<file path="src/rtl/dm_cache_ctrl_pkg.sv">
// dm_cache_ctrl_pkg: shared cache geometry and FSM encoding for the direct-mapped cache controller
package dm_cache_ctrl_pkg;
    localparam int ADDR_W = 32;
    localparam int DATA_W = 32;
    localparam int LINE_WORDS = 4;
    localparam int WORD_W = $clog2(LINE_WORDS);
    localparam int OFF_W = WORD_W + 2;
    localparam int INDEX_LENGTH = 6;
    localparam int CACHE_LINE_NUM = 1 << INDEX_LENGTH;
    localparam int TAG_LENGTH = ADDR_W - INDEX_LENGTH - OFF_W;
    typedef enum logic [2:0] {
        IDLE   = 3'd0,
        LOOKUP = 3'd1,
        REFILL = 3'd2,
        RESP   = 3'd3,
        WMEM   = 3'd4
    } cacheState_t;
endpackage

</file>
<file path="src/rtl/dm_cache_ctrl.sv">
// dm_cache_ctrl: direct-mapped write-through, no-write-allocate cache controller
// driving external tag/data RAMs and a word-at-a-time memory bus.
module dm_cache_ctrl
    import dm_cache_ctrl_pkg::*;
(
    input  logic                    clk,
    input  logic                    rst,
    input  logic                    cpu_req,
    input  logic                    cpu_we,
    input  logic [ADDR_W-1:0]       cpu_addr,
    input  logic [DATA_W-1:0]       cpu_wdata,
    output logic                    cpu_ready,
    output logic [DATA_W-1:0]       cpu_rdata,
    output logic [INDEX_LENGTH-1:0] tag_index,
    output logic [TAG_LENGTH-1:0]   tag_in,
    output logic                    tag_w_en,
    input  logic [TAG_LENGTH-1:0]   tag_out,
    output logic [INDEX_LENGTH-1:0] data_index,
    output logic [WORD_W-1:0]       data_word,
    output logic                    data_w_en,
    output logic [DATA_W-1:0]       data_wdata,
    input  logic [DATA_W-1:0]       data_rdata,
    output logic                    mem_req,
    output logic                    mem_we,
    output logic [ADDR_W-1:0]       mem_addr,
    output logic [DATA_W-1:0]       mem_wdata,
    input  logic [DATA_W-1:0]       mem_rdata,
    input  logic                    mem_ack
);
    cacheState_t state, nextState;
    logic [ADDR_W-1:0] reqAddr;
    logic reqWe;
    logic [DATA_W-1:0] reqWdata;
    logic [WORD_W-1:0] cnt;
    logic [CACHE_LINE_NUM-1:0] validBits;
    logic [TAG_LENGTH-1:0] reqTag;
    logic [INDEX_LENGTH-1:0] reqIdx;
    logic [WORD_W-1:0] reqWord;
    logic hit, lastAck;

    assign reqTag = reqAddr[ADDR_W-1 -: TAG_LENGTH];
    assign reqIdx = reqAddr[OFF_W +: INDEX_LENGTH];
    assign reqWord = reqAddr[2 +: WORD_W];
    assign hit = validBits[reqIdx] && (tag_out == reqTag);
    assign lastAck = (state == REFILL) && mem_ack && (cnt == WORD_W'(LINE_WORDS - 1));
    assign tag_index = reqIdx;
    assign data_index = reqIdx;

    always_ff @(posedge clk or posedge rst)
        if (rst) state <= IDLE;
        else state <= nextState;

    always_comb begin
        nextState = state;
        case (state)
            IDLE:    nextState = cpu_req ? LOOKUP : IDLE;
            LOOKUP:  nextState = reqWe ? WMEM : (hit ? IDLE : REFILL);
            REFILL:  nextState = lastAck ? RESP : REFILL;
            RESP:    nextState = IDLE;
            WMEM:    nextState = mem_ack ? IDLE : WMEM;
            default: nextState = IDLE;
        endcase
    end

    // The counter parks on the last word after the final ack and only clears on leaving RESP.
    always_ff @(posedge clk or posedge rst) begin
        if (rst) begin
            reqAddr <= '0;
            reqWe <= 1'b0;
            reqWdata <= '0;
            cnt <= '0;
            validBits <= '0;
        end else begin
            if (state == IDLE && cpu_req) begin
                reqAddr <= cpu_addr;
                reqWe <= cpu_we;
                reqWdata <= cpu_wdata;
            end
            if (state == LOOKUP || state == RESP) cnt <= '0;
            else if (state == REFILL && mem_ack && !lastAck) cnt <= cnt + 1'b1;
            if (lastAck) validBits[reqIdx] <= 1'b1;
        end
    end

    always_comb begin
        cpu_ready = 1'b0;
        cpu_rdata = '0;
        tag_in = '0;
        tag_w_en = 1'b0;
        data_word = reqWord;
        data_w_en = 1'b0;
        data_wdata = '0;
        mem_req = 1'b0;
        mem_we = 1'b0;
        mem_addr = '0;
        mem_wdata = '0;
        case (state)
            LOOKUP: begin
                cpu_ready = !reqWe && hit;
                cpu_rdata = cpu_ready ? data_rdata : '0;
                data_w_en = reqWe && hit;
                data_wdata = reqWe ? reqWdata : '0;
            end
            REFILL: begin
                mem_req = 1'b1;
                mem_addr = {reqTag, reqIdx, cnt, 2'b00};
                data_word = cnt;
                data_w_en = mem_ack;
                data_wdata = mem_ack ? mem_rdata : '0;
                tag_w_en = lastAck;
                tag_in = reqTag;
            end
            RESP: begin
                cpu_ready = 1'b1;
                cpu_rdata = data_rdata;
            end
            WMEM: begin
                mem_req = 1'b1;
                mem_we = 1'b1;
                mem_addr = reqAddr;
                mem_wdata = reqWdata;
                cpu_ready = mem_ack;
            end
            default: ;
        endcase
    end
endmodule

</file>
<file path="config.mk">
export PLATFORM = ihp-sg13g2
export DESIGN_NAME = dm_cache_ctrl
export DESIGN_NICKNAME = d
export VERILOG_FILES = /design/src/rtl/dm_cache_ctrl_pkg.sv /design/src/rtl/dm_cache_ctrl.sv
export SDC_FILE = /design/constraint.sdc
export NUM_CORES = 1
export LEC_CHECK = 0
export BUFFER_PORTS_ARGS = -buffer_cell sg13g2_buf_1
export CORE_UTILIZATION = 50
export DETAILED_ROUTE_END_ITERATION = 6
export PLACE_DENSITY = 0.89
export SLEW_MARGIN = 15
export SYNTH_ARGS = -nofsm -noshare
export SYNTH_HDL_FRONTEND = slang
export SYNTH_SLANG_ARGS = --single-unit
</file>
<file path="constraint.sdc">
create_clock -name clk -period 3 [get_ports clk]
set_input_delay 0.3 -clock clk [delete_from_list [all_inputs] [get_ports clk]]
set_output_delay 0.3 -clock clk [all_outputs]
set_load 0.02 [all_outputs]
</file>
==> results of run 1 <==
## registers in the layout (all words and copies together), names as in the netlist
| register | cells |
|---|---|
| validBits | 64 |
| reqAddr | 32 |
| reqWdata | 32 |
| state | 3 |
| cnt | 2 |
| reqWe | 1 |
## per-layer routing
metal   up-vias  track usage [%]  share of wire, %
Metal1     3192                -                 -
Metal2     3148             30.6                51
Metal3      326             17.4                42
Metal4        2             1.17               6.3
Metal5        -                0             0.028
## cells by family after synthesis
logic type	count (synthesis)
buffers and inverters	100
XOR/XNOR	22
AND/OR/NAND/NOR	199
AO/OA/AOI/OAI	130
flip-flops	134
multiplexers	86
## synthesized netlist by cell type (2+ instances only)
| master | number |
|---|---|
| a221oi_1 | 5 |
| and2_1 | 122 |
| nor3_1 | 4 |
| nor2b_1 | 6 |
| buf_8 | 10 |
| buf_16 | 7 |
| o21ai_1 | 5 |
| mux2_1 | 79 |
| nand3b_1 | 6 |
| nand3_1 | 3 |
| dfrbpq_1 | 134 |
| nand2_1 | 5 |
| mux4_1 | 6 |
| a21o_1 | 73 |
| nand2b_1 | 9 |
| a21oi_1 | 7 |
| nand2_2 | 2 |
| nand4_1 | 6 |
| or2_2 | 3 |
| nor2_2 | 9 |
| a22oi_1 | 40 |
| buf_1 | 33 |
| xor2_1 | 4 |
| inv_1 | 39 |
| xnor2_1 | 18 |
| and3_1 | 3 |
| nor2_1 | 13 |
| buf_2 | 9 |
## metrics by stage
stage,power [uW],util [%],cells,setup slack [ns]
3_3_place_gp,5810,59.0,1011,0.648
5_1_grt,8500,65.2,1068,0.0634
2_1_floorplan,5340,-,671,0.203
3_5_place_dp,5870,59.0,1011,0.529
4_1_cts,8190,65.0,1066,0.166
6_report,8220,65.2,1068,0.277
## cell type report
class | count | share of cell area [%]
clock buffers | 49 | 9.01
repair buffers | 402 | 17.6
clock inverters | 6 | 0.196
multi-input cells | 437 | 32.5
inverters | 40 | 1.32
flip-flops and latches | 134 | 39.3
## worst max path at each step
stage,endpoint,slack (ns),cells past startpoint
after global placement,cpu_rdata[26],0.65,11
after CTS,cpu_rdata[11],0.17,12
after floorplan,cnt[0],0.20,1
after detailed placement,cpu_rdata[11],0.53,11
after global routing,cpu_rdata[11],0.06,13
final,cpu_rdata[11],0.28,13
## timing repair
action / 4_1_cts / 5_1_grt
setup buffers: 0 / 2
resized for setup: 0 / 0
endpoints found under the hold margin: 0 / 0
hold buffers: 0 / 0
setup endpoints to repair: 0 / 8
## power by group through the flow
stage                     combinational (uW)  clock, uW  sequential, uW
after floorplan                         2000          0            3340
after global placement                  2380          0            3430
final                                   2510       2260            3450
after CTS                               2490       2260            3440
after detailed placement                2430          0            3440
after global routing                    2670       2340            3490
==> flow_metrics.py, run 1 <==
metrics = {
    "route": {
        "via_per_inst": 6.24,
        "drc": 0,
        "drt_pre_antenna_iters": 5,
        "wl_metal3_um": 15000,
        "metal4_length_um": 2240,
        "drt_wl_total_um": 35500,
        "vias": 6668,
        "first_iter_violations": 483,
        "wl_metal2_um": 18200,
        "wl_per_cell_um": 33.2,
        "ant_nets": 0,
    },
    "setup_path": {
        "cpPeakStageDelay_ns": 0.28,
        "arrival_ns": 2.42,
        "cp.required_ns": 2.70,
        "critPathTopFamily": "buffers and inverters",
        "cpMostUsedCell": "buf_1",
        "cp-startpoint": "reqAddr[4]",
        "slowest_stage": "buf_1",
        "critPathLaunchType": "flop",
        "path_max_fanout": 8,
        "r2r_start": "state[1]",
        "cp-end-kind": "primary output",
        "worstSetupPathType": "reg2out",
        "r2r_end": "validBits[58]",
        "ff2ff_setup_slack_ns": 1.19,
        "worstRegToRegCells": 7,
        "worst-path-buf-inv": 6,
        "path_cells": "buf_1 -> buf_1 -> mux2_1 -> a22oi_1 -> o21ai_1 -> o21ai_1 -> and3_1 -> a22oi_1 -> buf_8 -> buf_1 -> buf_1 -> and2_1 -> buf_1",
    },
    "pwr": {
        "clock_power_share_pct": 27.5,
        "p_switching_uw": 2420,
        "irDropWorstVdd_mv": 7.91,
        "sequentialPowerShare_pct": 41.9,
        "p_int_uw": 5800,
        "p_leak_uw": 0.700,
        "power.density_nw_per_um2": 493,
        "swShare_pct": 29.5,
        "pwr-share-comb_pct": 30.5,
    },
    "logic_synthesis": {
        "synth_area_sq_um": 13100,
        "syn-num-nets": 826,
        "synth_compound_area_share_pct": 11.8,
        "synthMuxAreaShare_pct": 12.8,
        "synth_seq_cells": 134,
        "synth-xor-area-share_pct": 2.44,
        "synth_seq_area_share_pct": 50.1,
        "synth_cell_types": 39,
        "synth_cells": 671,
        "synth.area.top_cells": "dfrbpq_1 (50%), mux2_1 (11%), and2_1 (8.5%), a21o_1 (7.1%), a22oi_1 (3.3%)",
        "synth-main-ff-cell": "dfrbpq_1",
        "synth_area_leader_cell": "dfrbpq_1",
        "synth_comb_area_leader": "simple AND/OR/NAND/NOR gates",
        "synth_top_area_share_pct": 50.1,
        "syn_avg_cell_area_sq_um": 19.5,
        "yosys.area_share.simple_pct": 14.4,
        "yosysWarnings": 1,
    },
    "worst_hold_path": {
        "hold_class": "in2reg",
        "min_path_cells": 2,
        "hp-start": "cpu_wdata[17]",
        "worst_hold_path.endpoint": "reqWdata[17]",
    },
    "sta": {
        "tightest_slew_ns": 0.815,
        "finalMaxSlewViolations": 0,
        "drv_fanout": 1,
        "hold_viol": 0,
        "fmax_mhz": 367,
        "fin_crit_ns": 2.72,
        "fin_worst_skew_ns": 0.00709,
        "relSlewSlack_pct": 67.5,
        "rsz0062_at_grt": "false",
        "fin_crit_sh_pct": 90.8,
        "timing.hold.ws_ns": 0.126,
        "setup_viol": 0,
        "final.setup.tns_ns": 0,
    },
    "grt": {
        "grt_pass1_vias": 6657,
        "grt_first_pass_wirelength_um": 52000,
        "antenna_found_initial": 0,
        "grt_max_degree": 17,
        "grt_usage_pct": 11.9,
        "overflow": 0,
    },
    "cells_and_area": {
        "num-nets-final": 1219,
        "final_common_cell": "buf_1",
        "stdcell_area_sq_um": 16700,
        "seqCellArea_sq_um": 6560,
        "multi_input_area_sq_um": 5430,
        "drive_gt1_share_pct": 6.84,
        "nFillCells": 1111,
        "antenna_cells": 0,
        "area_growth_pct": 27.4,
        "layout_common_cells": "buf_1 (398), dfrbpq_1 (134), and2_1 (122), mux2_1 (79), a21o_1 (73)",
    },
    "placed_design": {
        "gp_congestion": 0.643,
        "io_buffers": 323,
        "placed_area_sq_um": 15100,
        "dp_hpwl_um": 26300,
    },
    "clocking": {
        "cts_buffers": 49,
        "clk_latency_ns": 0.36,
        "cts_root_buffer": "buf_8",
        "cts_tree": "built",
        "cts_sinks": 134,
        "clk_path_buf_depth": 3,
        "cts_max_level": 5,
        "cts.clk_slew.worst_paths_ns": 0.02,
    },
    "floorplan": {
        "fp-row-count": 42,
        "ios": 324,
        "die_h_um": 197,
        "dieArea_sq_um": 38700,
        "taps": 0,
        "initial_core_util_pct": 51.2,
        "core_area_sq_um": 25600,
        "die_width_um": 197,
    },
    "run_status": {
        "violations": "max-fanout violations",
        "status": "finished, violations left",
    },
    "flow_run": {
        "maxCapViolCount": 0,
    },
}
Note: power is estimated with default switching activity, not from simulation.
==> run 2, diff against run 1 <==
--- a/config.mk
+++ b/config.mk
@@ -6,9 +6,10 @@
 export NUM_CORES = 1
 export LEC_CHECK = 0
 export BUFFER_PORTS_ARGS = -buffer_cell sg13g2_buf_1
-export CORE_UTILIZATION = 50
+export CORE_UTILIZATION = 51
+export CTS_BUF_LIST = sg13g2_buf_8
 export DETAILED_ROUTE_END_ITERATION = 6
-export PLACE_DENSITY = 0.89
+export PLACE_DENSITY = 0.9
 export SLEW_MARGIN = 15
 export SYNTH_ARGS = -nofsm -noshare
 export SYNTH_HDL_FRONTEND = slang
==> run 2 against run 1 <==
  * Sequential cell count stayed put
  * Core utilization fell by 0.84 points
  * Combinational power is 2% lower
  * Worst setup slack better by 0.064 ns
  * The run still ends with max-fanout violations unresolved
  * First-iteration DRC count shrank 28%
  * Hold slack better by 0.063 ns
  * Largest cell class unchanged
  * Largest power group unchanged
  * Clock skew is 0.0033 ns higher
  * Total power decreased by 6.2%
==> flow_metrics.py, run 2 (synthesized netlist as in run 1, its figures left out) <==
metrics = {
    "sta": {
        "rsz0062_at_grt": "false",
        "hold_viol": 0,
        "final.setup.tns_ns": 0,
        "relSlewSlack_pct": 69.1,
        "tightest_slew_ns": 0.775,
        "drv_fanout": 1,
        "finalMaxSlewViolations": 0,
        "fin_crit_ns": 2.66,
        "fmax_mhz": 376,
        "fin_worst_skew_ns": 0.0104,
        "fin_crit_sh_pct": 88.6,
        "setup_viol": 0,
        "finalWorstSetupSlack_ns": 0.342,
    },
    "route": {
        "wl_metal3_um": 14600,
        "first_iter_violations": 346,
        "ant_nets": 0,
        "metal4_length_um": 1820,
        "wl_per_cell_um": 31.0,
        "drt_pre_antenna_iters": 4,
        "drc": 0,
        "wl_metal2_um": 16700,
        "via_per_inst": 6.09,
        "drt_wl_total_um": 33100,
        "vias": 6514,
    },
    "grt": {
        "grt_first_pass_wirelength_um": 49600,
        "antenna_found_initial": 0,
        "grt_pass1_vias": 6541,
        "grt_max_degree": 17,
        "grt_usage_pct": 11.3,
        "overflow": 0,
    },
    "placed_design": {
        "placed_area_sq_um": 15100,
        "io_buffers": 323,
        "dp_hpwl_um": 25900,
        "place_inst": 1014,
        "place_ws_ns": 0.686,
        "gp_congestion": 0.635,
    },
    "setup_path": {
        "cp-startpoint": "reqAddr[5]",
        "critPathLaunchType": "flop",
        "r2r_end": "state[1]",
        "worstRegToRegCells": 8,
        "path_max_fanout": 8,
        "ff2ff_setup_slack_ns": 1.21,
        "cp-end-kind": "primary output",
        "worstSetupPathType": "reg2out",
        "cp.required_ns": 2.70,
        "arrival_ns": 2.36,
        "r2r_start": "reqAddr[4]",
    },
    "clocking": {
        "cts_resized": 0,
        "cts_tree": "built",
        "cts_sinks": 134,
        "cts_root_buffer": "buf_8",
        "post_cts.repair.setup_buffers": 0,
        "cts_buffers": 49,
        "ctsHoldBuffers": 0,
        "cts.clk_slew.worst_paths_ns": 0.03,
        "clk_path_buf_depth": 3,
        "cts_max_level": 5,
        "clk_latency_ns": 0.30,
    },
    "run_status": {
        "status": "finished, violations left",
        "violations": "max-fanout violations",
    },
    "cells_and_area": {
        "drive_gt1_share_pct": 6.55,
        "top_register": "validBits",
        "num-nets-final": 1220,
        "layout_common_cells": "buf_1 (402), dfrbpq_1 (134), and2_1 (122), mux2_1 (79), a21o_1 (73)",
        "stdcell_area_sq_um": 16300,
        "top_regs": "validBits (64), reqAddr (32), reqWdata (32)",
        "final_common_cell": "buf_1",
        "antenna_cells": 0,
        "largest_register_ffs": 64,
        "area_growth_pct": 24.6,
        "finalNonFillerCells": 1069,
    },
    "worst_hold_path": {
        "hp-start": "cpu_addr[28]",
        "worst_hold_path.endpoint": "reqAddr[28]",
        "min_path_cells": 2,
        "hold_class": "in2reg",
    },
    "floorplan": {
        "dieArea_sq_um": 38100,
        "initial_core_util_pct": 51.6,
        "fp-row-count": 42,
        "die_h_um": 195,
        "taps": 0,
        "core_area_sq_um": 25400,
        "die_width_um": 195,
        "ios": 324,
    },
    "pwr": {
        "p_leak_uw": 0.695,
        "irDropWorstVdd_mv": 8.86,
        "power.density_nw_per_um2": 472,
    },
    "flow_run": {
        "maxCapViolCount": 0,
    },
}
[run 2: layout make-up]
class	count	area, sq um
clock buffer	49	1160
clock inverter	6	32.7
fill	1139	9050
inverter	40	220
multi-input combinational	437	5430
sequential	134	6560
timing repair buffer	403	2930
[run 2: per-stage QoR]
| step | util (%) | power (uW) | hold slack, ns |
|---|---|---|---|
| CTS | 64.3 | 7690 | 0.175 |
| global route | 64.3 | 8010 | 0.153 |
| detailed placement | 59.6 | 5870 | 0.274 |
| finish | 64.3 | 7710 | 0.188 |
| global placement | 59.6 | 5810 | 0.271 |
| floorplan | - | 5340 | 0.263 |
[run 2: how the worst max path moves through the flow]
stage / end / cells after the start
global placement: cpu_rdata[0] / 10
global route: cpu_rdata[3] / 12
finish: cpu_rdata[17] / 12
floorplan: cnt[0] / 1
detailed placement: cpu_rdata[0] / 10
CTS: cpu_rdata[0] / 12
[run 2: critical path, stage by stage, from the launching register on]
cell,delay [ns]
dfrbpq_1,0.24
buf_1,0.20
buf_1,0.23
buf_1,0.17
mux4_1,0.12
nand2_1,0.06
o21ai_1,0.06
o21ai_1,0.11
and3_1,0.10
a22oi_1,0.30
buf_1,0.23
and2_1,0.13
buf_1,0.12
[run 2: power by group]
group	switching [uW]	internal (uW)	total (uW)
clock network	594	1200	1790
registers	335	3110	3450
logic	1370	1100	2470
total	2300	5410	7710
[run 2: layer usage]
layer	vias up	share of wire, %	GRT usage (%)
Metal5	-	0	0
Metal1	3192	-	-
Metal2	3078	50	29.0
Metal3	244	44	17.1
Metal4	0	5.5	0.521
==> run 3, diff against run 2 <==
--- a/config.mk
+++ b/config.mk
@@ -9,7 +9,7 @@
 export CORE_UTILIZATION = 51
 export CTS_BUF_LIST = sg13g2_buf_8
 export DETAILED_ROUTE_END_ITERATION = 6
-export PLACE_DENSITY = 0.9
+export PLACE_DENSITY = 0.89
 export SLEW_MARGIN = 15
 export SYNTH_ARGS = -nofsm -noshare
 export SYNTH_HDL_FRONTEND = slang
==> run 3 against run 2 <==
  * The run still ends with max-fanout violations unresolved
  * Combinational power about the same
  * Critical endpoint is now cpu_rdata[13]
  * Non-clock buffer count grew 1
  * Highest routed layer is now Metal5
  * Sequential cell count unchanged
  * Global-route usage up 0.34 points
  * Register-to-register slack hardly changed
  * Largest power group unchanged
==> flow_metrics.py, run 3 (synthesized netlist as in run 1, its figures left out) <==
metrics = {
    "cells_and_area": {
        "largest_register_ffs": 64,
        "area_growth_pct": 24.8,
        "finalNonFillerCells": 1070,
        "layout_common_cells": "buf_1 (401), dfrbpq_1 (134), and2_1 (122), mux2_1 (79), a21o_1 (73)",
        "utilization_pct": 64.4,
        "seqCellArea_sq_um": 6560,
        "drive_gt1_share_pct": 6.73,
        "nFillCells": 1151,
        "top_regs": "validBits (64), reqAddr (32), reqWdata (32)",
        "final_common_cell": "buf_1",
        "num-nets-final": 1221,
        "multi_input_area_sq_um": 5430,
        "antenna_cells": 0,
        "top_register": "validBits",
    },
    "setup_path": {
        "worstSetupPathType": "reg2out",
        "r2r_start": "state[1]",
        "slowest_stage": "mux4_1",
        "arrival_ns": 2.39,
        "cp.required_ns": 2.70,
        "cpPeakStageDelay_ns": 0.30,
        "critPathLaunchType": "flop",
        "worstRegToRegCells": 6,
        "cpMostUsedCell": "buf_1",
        "cp-end-kind": "primary output",
        "worst-path-buf-inv": 6,
        "ff2ff_setup_slack_ns": 1.21,
        "r2r_end": "validBits[0]",
        "path_cells": "buf_1 -> buf_1 -> mux4_1 -> nand2_1 -> o21ai_1 -> o21ai_1 -> and3_1 -> a22oi_1 -> buf_8 -> buf_1 -> buf_1 -> and2_1 -> buf_1",
        "critPathTopFamily": "buffers and inverters",
        "path_max_fanout": 8,
    },
    "sta": {
        "timing.hold.ws_ns": 0.185,
        "drv_fanout": 1,
        "fin_worst_skew_ns": 0.00869,
        "fin_crit_sh_pct": 89.5,
        "fin_crit_ns": 2.69,
        "finalWorstSetupSlack_ns": 0.314,
        "fmax_mhz": 372,
        "tightest_slew_ns": 0.735,
        "setup_viol": 0,
        "relSlewSlack_pct": 70.7,
        "hold_viol": 0,
        "finalMaxSlewViolations": 0,
        "rsz0062_at_grt": "false",
        "final.setup.tns_ns": 0,
    },
    "route": {
        "drt_wl_total_um": 34000,
        "drt_pre_antenna_iters": 5,
        "via_per_inst": 6.22,
        "wl_per_cell_um": 31.8,
        "first_iter_violations": 428,
        "vias": 6654,
        "ant_nets": 0,
        "drc": 0,
    },
    "clocking": {
        "cts_root_buffer": "buf_8",
        "cts_max_level": 5,
        "clk_latency_ns": 0.31,
        "cts_sinks": 134,
        "cts_buffers": 49,
        "post_cts.repair.setup_buffers": 0,
        "clk_path_buf_depth": 3,
        "cts_tree": "built",
        "cts.clk_slew.worst_paths_ns": 0.02,
        "ctsHoldBuffers": 0,
        "cts_resized": 0,
    },
    "floorplan": {
        "fp-row-count": 42,
        "core_area_sq_um": 25400,
        "taps": 0,
        "initial_core_util_pct": 51.6,
        "dieArea_sq_um": 38100,
        "ios": 324,
        "die_h_um": 195,
        "die_width_um": 195,
    },
    "pwr": {
        "p_leak_uw": 0.690,
        "irDropWorstVdd_mv": 7.52,
        "power.density_nw_per_um2": 472,
    },
    "run_status": {
        "violations": "max-fanout violations",
        "status": "finished, violations left",
    },
    "placed_design": {
        "place_inst": 1013,
        "io_buffers": 323,
        "place_ws_ns": 0.587,
        "dp_hpwl_um": 25700,
        "gp_congestion": 0.627,
    },
    "grt": {
        "grt_max_degree": 17,
        "grt_first_pass_wirelength_um": 50800,
        "antenna_found_initial": 0,
        "grt_usage_pct": 11.7,
        "grt_pass1_vias": 6655,
        "overflow": 0,
    },
    "worst_hold_path": {
        "hp-start": "cpu_wdata[25]",
        "min_path_cells": 2,
        "worst_hold_path.endpoint": "reqWdata[25]",
        "hold_class": "in2reg",
    },
    "flow_run": {
        "maxCapViolCount": 0,
    },
}
[run 3: metal layers]
| metal | track usage (%) | wire length, um |
|---|---|---|
| Metal3 | 17.7 | 15000 |
| Metal5 | 0 | 35 |
| Metal2 | 29.4 | 16600 |
| Metal4 | 1.01 | 2360 |
[run 3: worst max-delay path by stage]
stage	start	depth (start not counted)	end	slack, ns
floorplan	rst	1	cnt[0]	0.20
global placement	tag_out[15]	11	cpu_rdata[11]	0.67
detailed placement	reqAddr[6]	12	cpu_rdata[13]	0.59
CTS	reqAddr[6]	12	cpu_rdata[13]	0.24
global route	reqAddr[4]	13	cpu_rdata[13]	0.13
finish	reqAddr[4]	13	cpu_rdata[13]	0.31
[run 3: layout make-up]
type / instances / share of cell area, %
clock buffers: 49 / 7.07
multi-input cells: 437 / 33.2
clock inverters: 6 / 0.200
inverters: 40 / 1.34
repair buffers: 404 / 18.1
flip-flops and latches: 134 / 40.2
[run 3: where the power goes]
part / total, uW / internal (uW) / switching (uW)
logic: 2480 / 1100 / 1380
registers: 3450 / 3110 / 335
clock network: 1790 / 1200 / 592
total: 7720 / 5410 / 2310
[run 3: stage by stage]
stage               total power (uW)  instance area [sq um]
floorplan                       5340                  13100
global placement                5810                  15100
detailed placement              5870                  15100
CTS                             7700                  16300
global route                    8010                  16300
finish                          7720                  16300
